`src/rtl/arith_decode_pkg.sv`:
```
// rtl/arith_decode_pkg.sv - shared constants and types for the arith/decode slice
package arith_decode_pkg;

    localparam int WIDTH_DEFAULT = 8;

    // Unsigned magnitude compare result; exactly one field is set after a capture
    typedef struct packed {
        logic lt;
        logic eq;
        logic gt;
    } cmp_t;

endpackage

```
`src/rtl/ripple_adder.sv`:
```
// rtl/ripple_adder.sv - combinational ripple-carry adder with carry-in and carry-out
module ripple_adder #(
    parameter int WIDTH = 8
) (
    input  logic [WIDTH-1:0] A,
    input  logic [WIDTH-1:0] B,
    input  logic             Cin,
    output logic [WIDTH-1:0] S,
    output logic             Cout
);

    logic [WIDTH:0] carry;

    assign carry[0] = Cin;

    genvar i;
    generate
        for (i = 0; i < WIDTH; i++) begin : g_bit
            // Full adder cell; each carry ripples into the next bit position
            assign S[i]       = A[i] ^ B[i] ^ carry[i];
            assign carry[i+1] = (A[i] & B[i]) | (carry[i] & (A[i] ^ B[i]));
        end
    endgenerate

    assign Cout = carry[WIDTH];

endmodule

```
`src/rtl/arith_decode_unit.sv`:
```
// rtl/arith_decode_unit.sv - registered add, compare and one-hot decode slice
module arith_decode_unit
    import arith_decode_pkg::*;
#(
    parameter int WIDTH = WIDTH_DEFAULT
) (
    input  logic                     clock,
    input  logic                     clr,
    input  logic                     load,
    input  logic [WIDTH-1:0]         A,
    input  logic [WIDTH-1:0]         B,
    input  logic                     Cin,
    input  logic [$clog2(WIDTH)-1:0] DI,
    input  logic                     en,
    output logic [WIDTH-1:0]         S,
    output logic                     Cout,
    output logic                     AltB,
    output logic                     AeqB,
    output logic                     AgtB,
    output logic [WIDTH-1:0]         D
);

    localparam int SELW = $clog2(WIDTH);

    logic [WIDTH-1:0] sum;
    logic             carry_out;
    cmp_t             cmp;
    logic [WIDTH-1:0] dec;

    ripple_adder #(
        .WIDTH (WIDTH)
    ) u_adder (
        .A    (A),
        .B    (B),
        .Cin  (Cin),
        .S    (sum),
        .Cout (carry_out)
    );

    // Unsigned magnitude compare of the raw operands
    always_comb begin
        cmp    = '0;
        cmp.lt = (A < B);
        cmp.eq = (A == B);
        cmp.gt = (A > B);
    end

    // One-hot decode of the select index, gated to all-zero when disabled
    always_comb begin
        dec = '0;
        if (en) begin
            dec[DI] = 1'b1;
        end
    end

    // Output register bank: cleared asynchronously, captured together on load
    always_ff @(posedge clock or posedge clr) begin
        if (clr) begin
            S    <= '0;
            Cout <= 1'b0;
            AltB <= 1'b0;
            AeqB <= 1'b0;
            AgtB <= 1'b0;
            D    <= '0;
        end else if (load) begin
            S    <= sum;
            Cout <= carry_out;
            AltB <= cmp.lt;
            AeqB <= cmp.eq;
            AgtB <= cmp.gt;
            D    <= dec;
        end
    end

    // Select width is tied to WIDTH; this documents the relationship for readers
    if (SELW < 1) begin : g_width_check
        $error("arith_decode_unit: WIDTH must be at least 2");
    end

endmodule

```
`config.mk`:
```
export PLATFORM = ihp-sg13g2
export DESIGN_NAME = arith_decode_unit
export DESIGN_NICKNAME = d
export VERILOG_FILES = /design/src/rtl/arith_decode_pkg.sv /design/src/rtl/ripple_adder.sv /design/src/rtl/arith_decode_unit.sv
export SDC_FILE = /design/constraint.sdc
export NUM_CORES = 1
export LEC_CHECK = 0
export ABC_AREA = 1
export BUFFER_PORTS_ARGS = -buffer_cell sg13g2_buf_4
export CORE_ASPECT_RATIO = 1.1
export CORE_MARGIN = 20
export CORE_UTILIZATION = 30
export CTS_CLUSTER_DIAMETER = 50
export DETAILED_ROUTE_END_ITERATION = 8
export GPL_TIMING_DRIVEN = 0
export MAX_ROUTING_LAYER = Metal4
export PLACE_DENSITY = 0.52
export SYNTH_ARGS = -nofsm -noshare
export SYNTH_HDL_FRONTEND = slang
export SYNTH_SLANG_ARGS = --single-unit
```
`constraint.sdc`:
```
create_clock -name clock -period 1.4 [get_ports clock]
set_clock_uncertainty 0.15 [all_clocks]
set_input_delay 0.07 -clock clock [delete_from_list [all_inputs] [get_ports clock]]
set_output_delay 0.07 -clock clock [all_outputs]
set_load 0.02 [all_outputs]
```
# Word level (Yosys, flattened, before mapping)
# Index checks and enable logic that the tools add are counted.
dict set report classes {
  magnitude_cmp 4
  eq_ne 1
  n_mux 3
  bitwise 40
  n_reduce_logical 1
}
# operator n
set op_table {}
lappend op_table {{AND 1 bit} 16}
lappend op_table {{bitwise XOR 1 bit} 16}
lappend op_table {{== test 8 bit} 1}
lappend op_table {{greater-than comparator 8 bit} 1}
lappend op_table {{less-than comparator 8 bit} 1}
lappend op_table {{2-to-1 mux 8 bit} 1}
lappend op_table {{bitwise OR 1 bit} 8}
lappend op_table {{less-than comparator 3 x 4 -> 1 bit (second input constant)} 1}
lappend op_table {{demux 1 bit (select 3 bit)} 1}
lappend op_table {{>= comparator 3 x 1 -> 1 bit (second input constant)} 1}
lappend op_table {{logical AND 1 bit} 1}
lappend op_table {{2-to-1 mux 1 bit} 1}
dict set report word_totals {
  reg_bits 20
  input_bits 24
  out_inout_bits 20
  word_cells 55
}

# Depth between registers and ports, before layout
# Gate-level depths: netlist (run 1).
dict set report depth {
  depth_word 17
  depth_mapped 18
  mapped_depth_nobuf 18
}

# By module
# A second synthesis (run 1) with hierarchy kept.
dict set report hier_totals {
  cells_unflattened 163
  hier_area_um2 2355.1
}
# module instances cells_each area_per_inst_um2 seq_area_each_um2
set by_module_without_submodules {}
lappend by_module_without_submodules {arith_decode_unit 1 119 1883.3 979.8}
lappend by_module_without_submodules {ripple_adder 1 44 471.7 0.0}

# Worst setup path before layout (run 1)
# OpenSTA, ideal clock, no wires.
dict set report synth_path {
  kind {input to register}
  start {input A[1]}
  end {register Cout}
  setup_time_ps 117
  arrival_time_ps 935
  t_required_ps 1133
  path_slack_ps 198
  path_stages 17
  n_path_buf 0
  path_cell_list {xor2_1 > nand2_2 > nand2_2 > nand2_2 > nand2_2 > nand2_2 > nand2_2 > nand2_2 > nand2_2 > nand2_2 > nand2_2 > nand2_2 > nand2_2 > nand2_2 > nand2_2 > nand2_2 > nand2_2}
}
dict set report synth_via {
  elab_chain_cells 15
  elab_cells_between_ends 16
  classes_between {bitwise (16)}
}
# element line
set synth_lines {}
lappend synth_lines {{from (decl)} arith_decode_unit.sv:10} ;# input logic [WIDTH-1:0] A,
lappend synth_lines {{bitwise XOR 1 bit} ripple_adder.sv:21} ;# assign carry[i+1] = (A[i] & B[i]) | (carry[i] & (A[i] ^ B[i]));
lappend synth_lines {{AND 1 bit} ripple_adder.sv:21}
lappend synth_lines {{bitwise OR 1 bit (*)} ripple_adder.sv:21}
lappend synth_lines {{AND 1 bit (*)} ripple_adder.sv:21}
lappend synth_lines {{bitwise OR 1 bit (*)} ripple_adder.sv:21}
lappend synth_lines {{AND 1 bit (*)} ripple_adder.sv:21}
lappend synth_lines {{bitwise OR 1 bit (*)} ripple_adder.sv:21}
lappend synth_lines {{AND 1 bit (*)} ripple_adder.sv:21}
lappend synth_lines {{bitwise OR 1 bit (*)} ripple_adder.sv:21}
lappend synth_lines {{AND 1 bit (*)} ripple_adder.sv:21}
lappend synth_lines {{bitwise OR 1 bit (*)} ripple_adder.sv:21}
lappend synth_lines {{AND 1 bit (*)} ripple_adder.sv:21}
lappend synth_lines {{bitwise OR 1 bit (*)} ripple_adder.sv:21}
lappend synth_lines {{AND 1 bit (*)} ripple_adder.sv:21}
lappend synth_lines {{bitwise OR 1 bit (*)} ripple_adder.sv:21}
lappend synth_lines {{to (signal assigned)} arith_decode_unit.sv:67} ;# Cout <= carry_out;
lappend synth_lines {{to (decl)} arith_decode_unit.sv:16} ;# output logic Cout,
# Mark *: on every way between the ends. The rest lies on a longest branch, timed or not.
# A chain may end at the register's enable or synchronous reset.

==> results of run 1 <==
final cells by class:
type,instances,area share
plain buffers,3,0.0130
clock buffers,5,0.0237
inverters,23,0.0408
multi-input cells,103,0.327
flip-flops and latches,20,0.320
repair buffers,60,0.276
power groups by stage:
stage | Clock [mW] | Sequential (mW) | Combinational, mW
after floorplan | 0 | 0.898 | 0.125
after CTS | 0.263 | 0.861 | 0.327
after global routing | 0.283 | 0.865 | 0.353
after global placement | 0 | 0.870 | 0.302
final | 0.252 | 0.860 | 0.319
after detailed placement | 0 | 0.869 | 0.310
state kept, by name (all words and copies together) (netlist names):
signal / cells
D: 8
S: 8
AeqB: 1
AgtB: 1
AltB: 1
Cout: 1
worst max-delay path, delay by kind of cell:
kind	cells	cell delay, ns
AOI/OAI and AO/OA	1	0.06
buffers and inverters	6	0.99
and+or+nand+nor	1	0.09
synthesized netlist by cell type:
master / count
a21oi_1: 10
and2_1: 1
and3_1: 1
buf_1: 1
buf_2: 1
buf_8: 1
dfrbpq_1: 20
inv_1: 23
nand2_1: 14
nand2_2: 16
nand2b_1: 3
nand3_1: 11
nand3b_1: 1
nor2_1: 12
nor2_2: 1
nor2b_1: 1
nor3_1: 3
nor4_1: 1
o21ai_1: 14
xnor2_1: 9
xor2_1: 5
timing repair:
action,in CTS,in global routing
hold buffers,11,0
resized for setup,0,1
endpoints found under the hold margin,13,0
setup endpoints to repair,0,1
cells in the final DEF (no fill, tap or decap):
cell type | Yosys | routed
a21oi_1 | 10 | 10
and2_1 | 1 | 1
and3_1 | 1 | 1
buf_1 | 1 | 7
buf_2 | 1 | 1
buf_4 | 0 | 48
buf_8 | 1 | 1
dfrbpq_1 | 20 | 20
dlygate4sd2_1 | 0 | 1
dlygate4sd3_1 | 0 | 10
inv_1 | 23 | 23
nand2_1 | 14 | 14
nand2_2 | 16 | 16
nand2b_1 | 3 | 3
nand3_1 | 11 | 11
nand3b_1 | 1 | 1
nor2_1 | 12 | 12
nor2_2 | 1 | 1
nor2b_1 | 1 | 1
nor3_1 | 3 | 3
nor4_1 | 1 | 1
o21ai_1 | 14 | 14
xnor2_1 | 9 | 9
xor2_1 | 5 | 5
logic make-up after synthesis:
group | Yosys count | share of synthesized area
AOI/OAI and AO/OA | 24 | 0.101
xor gates and xnor gates | 14 | 0.0946
buffers and inverters | 26 | 0.0769
DFF | 20 | 0.456
and+or+nand+nor | 65 | 0.271
routing by layer:
metal,vias up,global-route usage,wire length [um]
Metal5,-,-,0
Metal4,0,0,28
Metal1,618,-,-
Metal2,456,0.0990,2190
Metal3,8,0.0760,2290
through the flow:
step	setup slack, ns	std cells	power, mW
floorplan	0.198	149	1.02
global placement	-0.00181	192	1.17
detailed placement	-0.0106	198	1.18
CTS	0.0611	214	1.45
global route	0.0311	214	1.50
finish	0.104	214	1.43
worst min-delay path by stage:
stage / to / start / slack, ns / depth (start not counted)
6_report: S[7] / load / 0.01 / 4
5_1_grt: Cout / load / 0.02 / 4
4_1_cts: S[7] / load / 0.004 / 4
3_5_place_dp: D[2] / DI[1] / 0.11 / 3
3_3_place_gp: D[7] / DI[2] / 0.11 / 3
2_1_floorplan: D[5] / DI[2] / 0.02 / 2
==> impl_metrics.tcl, run 1 <==
set metrics [dict create \
    status "complete, no violations" \
    drt-initial-drc-count 19 \
    die_height_um 129 \
    drv_fanout 0 \
    synth_area_leaders "dfrbpq_1, nand2_2, xnor2_1" \
    p_int_mw 1.13 \
    arrival_ns 1.21 \
    power_density_mw_per_mm2 467 \
    antenna_left 0 \
    setup_viol 0 \
    grt_overflow_total 0 \
    crit_path_max_fanout 8 \
    hold_viol_final 0 \
    cts_made_buffers 5 \
    core_area_mm2 0.00667 \
    seqCellArea_um2 980 \
    area.growth.synth_to_final_pct 42.7 \
    routabilityCongestion 0.634 \
    cts_tree "done" \
    worst_path_max_delay_cell "dlygate4sd3_1" \
    cts.sinks 20 \
    dieArea_mm2 0.0155 \
    hp-class "in -> reg" \
    worstMarginPinSlew_ns 0.235 \
    antenna_found_initial 0 \
    power.share.combinational 0.223 \
    drive_gt1_frac 0.313 \
    synthDistinctLibCells 21 \
    synth_warnings 1 \
    max_freq_ghz 0.772 \
    htree_levels 2 \
    wl_per_cell_um 21.1 \
    cp-end-kind "flip-flop" \
    dieWidth_um 121 \
    postLayoutCoreUtil 0.460 \
    power.share.clock 0.176 \
    initial_core_util 0.322 \
    p_seq_frac 0.601 \
    timing.hold.ws_ns 0.0107 \
    synth_top_area_share 0.456 \
    crit_path_start_kind "input port" \
    cp_cell_sequence "buf_4 > dlygate4sd3_1 > buf_2 > buf_1 > buf_8 > buf_1 > nor2_1 > a21oi_1" \
    vdd_ir_drop_max_mv 3.38 \
    tns_ns 0 \
    grt_setup_unrepaired "no" \
    io_pins 44 \
    multiInputGateArea_mm2 0.00100 \
    grt_pass1_wl_um 7140 \
    synth_seq_cells 20 \
    crit_path_start "load" \
    clock_latency_ns 0.19 \
    slew_violations 0 \
    reg2reg_slack_ns 0.81 \
    critPathCapture "S[1]" \
    grt_max_degree 9 \
    vias 1082 \
    required_ns 1.32 \
    post-dp-hpwl_um 3760 \
    drc_errors 0 \
    max_cap_violations 0 \
    period_needed_ns 1.30 \
    p_sw_frac 0.209 \
    dr.pass1.iters 4 \
    reg2regPathDepth 2 \
    leakage_nw 247 \
    reg2reg_to "D[4]" \
    crit_type "in -> reg" \
    r2r-start "D[4]" \
    period_share 0.926 \
    slew_headroom 0.906 \
    syn_avg_cell_area_um2 14.4 \
    final_nets 240 \
    cts_root_buf "buf_4" \
    cp_slowest_stage_delay_ns 0.36 \
    postRouteWirelength_um 4510 \
    synth_area_mm2 0.00215 \
    postCtsSetupBuffers 0 \
    synth_nets 173 \
    p_sw_mw 0.299 \
    fillers 408 \
    place_area_mm2 0.00282 \
    grt_pass1_vias 1213 \
    synth_seq_area_share 0.456 \
    diodes 0 \
    vias_per_cell 5.06 \
    clkTransAtPathRegs_ns 0.04 \
    grt_usage 0.0601 \
    synth_cells 149 \
    postLayoutCellArea_mm2 0.00307 \
    clk_path_buf_depth 2 \
    yosys.area.top_type "dfrbpq_1" \
    cpMostUsedCell "buf_1" \
    num_rows 22 \
    tap_cells 0 \
    port_buffers 43 \
]
(Power assumes the default switching activity.)
==> inputs of run 2 (changes only) <==
--- a/config.mk
+++ b/config.mk
@@ -14,7 +14,8 @@
 export DETAILED_ROUTE_END_ITERATION = 8
 export GPL_TIMING_DRIVEN = 0
 export MAX_ROUTING_LAYER = Metal4
-export PLACE_DENSITY = 0.52
+export PLACE_DENSITY = 0.61
 export SYNTH_ARGS = -nofsm -noshare
 export SYNTH_HDL_FRONTEND = slang
+export SYNTH_HIERARCHICAL = 1
 export SYNTH_SLANG_ARGS = --single-unit
==> run 2 against run 1 <==
  * Hold slack worse by 0.00083 ns
  * Global-route usage is 0.70 points lower
  * Combinational power is 16% higher
  * Largest cell class unchanged
==> impl_metrics.tcl, run 2 <==
set metrics [dict create \
    tap_cells 0 \
    initial_core_util 0.322 \
    synth_warnings 4 \
    cts_made_buffers 5 \
    period_share 0.927 \
    clock_latency_ns 0.18 \
    synth_ff_type "dfrbpq_1" \
    final_common_cell "buf_4" \
    yosys.area.top_type "dfrbpq_1" \
    dr.pass1.iters 4 \
    slew_headroom 0.908 \
    synth_seq_area_share 0.416 \
    leakage_nw 277 \
    vias 1091 \
    crit_path_start_kind "input port" \
    synth_top_area_share 0.416 \
    clkTransAtPathRegs_ns 0.04 \
    drv_fanout 0 \
    synthTopCellsByCount "nand2_1, inv_1, dfrbpq_1, nand2_2, o21ai_1" \
    core_area_mm2 0.00730 \
    synth_cells 163 \
    grt_usage 0.0532 \
    vdd_ir_drop_max_mv 5.85 \
    routabilityCongestion 0.607 \
    htree_levels 2 \
    max_cap_violations 0 \
    drt-initial-drc-count 12 \
    tns_ns 0 \
    synthDistinctLibCells 20 \
    fillers 466 \
    synth_nets 187 \
    drive_gt1_frac 0.360 \
    wl_metal3_um 1970 \
    antenna_found_initial 0 \
    final_cell_mix "buf_4, nand2_1, inv_1" \
    hold_viol_final 0 \
    top_regs "D (8), S (8)" \
    post-dp-hpwl_um 3670 \
    seqCellArea_um2 980 \
    hp-class "in -> reg" \
    p_sw_mw 0.317 \
    io_pins 44 \
    arrival_ns 1.20 \
    synth_seq_cells 20 \
    p_seq_frac 0.590 \
    grt_pass1_vias 1140 \
    power_density_mw_per_mm2 473 \
    grt_overflow_total 0 \
    dieArea_mm2 0.0165 \
    post_cts_resize_count 0 \
    area.growth.synth_to_final_pct 35.3 \
    worstMarginPinSlew_ns 0.230 \
    finalPower_mw 1.51 \
    grt_max_degree 9 \
    wl_metal4_um 10 \
    p_sw_frac 0.210 \
    antenna_left 0 \
    p_int_mw 1.19 \
    dieWidth_um 124 \
    drc_errors 0 \
    wl_per_cell_um 19.9 \
    multiInputGateArea_mm2 0.00117 \
    crit_type "in -> reg" \
    die_height_um 133 \
    yosys.cell_count.top_type "nand2_1" \
    setup_viol 0 \
    synth_area_leaders "dfrbpq_1, nand2_2, xor2_1" \
    wl_metal2_um 2430 \
    cp-end-kind "flip-flop" \
    syn_avg_cell_area_um2 14.4 \
    clk_path_buf_depth 2 \
    num_rows 23 \
    cts.sinks 20 \
    grt_pass1_wl_um 6830 \
    grt_setup_unrepaired "no" \
    slew_violations 0 \
    status "complete, no violations" \
    power.share.combinational 0.244 \
    vias_per_cell 4.91 \
    port_buffers 43 \
    final_nets 248 \
    diodes 0 \
    max_freq_ghz 0.771 \
    synth_area_mm2 0.00236 \
    period_needed_ns 1.30 \
    required_ns 1.30 \
    postRouteWirelength_um 4410 \
    cts_root_buf "buf_4" \
    top_layer_used "Metal4" \
    power.share.clock 0.166 \
    crit_path_max_fanout 4 \
    cts_tree "done" \
]
[run 2: cell types whose count changed after synthesis, moves of 6 or more]
cell,previous run,this run
xnor2_1,9,1
nor2_1,12,6
nand2_1,14,26
xor2_1,5,14
mux2_1,0,9
a21oi_1,10,1
[run 2: cells by family after synthesis]
kind of cell | Yosys count | synth area share
simple gates | 71 | 0.269
buf+inv | 31 | 0.0878
flops | 20 | 0.416
compound gates | 17 | 0.0655
xor+xnor | 15 | 0.0924
mux | 9 | 0.0693
[run 2: what timing repair did]
| action | 4_1_cts | 5_1_grt |
|---|---|---|
| hold buffers | 6 | 0 |
| hold endpoints to repair | 11 | 0 |
| setup buffers | 0 | 0 |
[run 2: path summary, 6_finish.rpt]
path,startpoint,to,slack (ns),cells after the start
max,DI[0],D[7],0.10,6
min,load,S[7],0.01,3
max reg2reg,D[7],D[7],0.79,2
min reg2reg,D[2],D[2],0.15,2
max in group asynchronous,clr,D[2],0.67,4
min in group asynchronous,clr,S[1],0.13,3
[run 2: area by class of cell]
| type | count | share of cell area |
|---|---|---|
| Multi-Input combinational cell | 112 | 0.367 |
| Inverter | 29 | 0.0575 |
| Timing Repair Buffer | 54 | 0.238 |
| Clock buffer | 5 | 0.0228 |
| Sequential cell | 20 | 0.308 |
| Buffer | 2 | 0.00740 |
[run 2: power by group through the flow]
stage | clock network [mW] | registers, mW | logic [mW]
floorplan | 0 | 0.936 | 0.152
global placement | 0 | 0.899 | 0.362
detailed placement | 0 | 0.899 | 0.370
CTS | 0.259 | 0.892 | 0.378
global route | 0.273 | 0.897 | 0.404
finish | 0.250 | 0.890 | 0.369
[run 2: stage by stage]
step           utilization  cells  hold slack (ns)  setup WS [ns]  area, um^2
2_1_floorplan            -    163           0.0230          0.200        2360
3_3_place_gp         0.408    206            0.108         0.0467        2980
3_5_place_dp         0.413    211            0.110         0.0322        3020
4_1_cts              0.436    222          0.00341          0.141        3190
5_1_grt              0.436    222          0.00246         0.0778        3190
6_report             0.436    222          0.00988          0.102        3190
[run 2: worst max-delay path, cell delays in order]
cell	delay, ns
dlygate4sd3_1	0.36
buf_4	0.09
and3_1	0.16
nand3_1	0.07
dlygate4sd3_1	0.40
o21ai_1	0.05
[run 2: routing by layer]
layer,GRT usage,vias up
Metal2,0.0925,448
Metal1,-,641
Metal3,0.0635,2
Metal5,-,-
Metal4,0,0
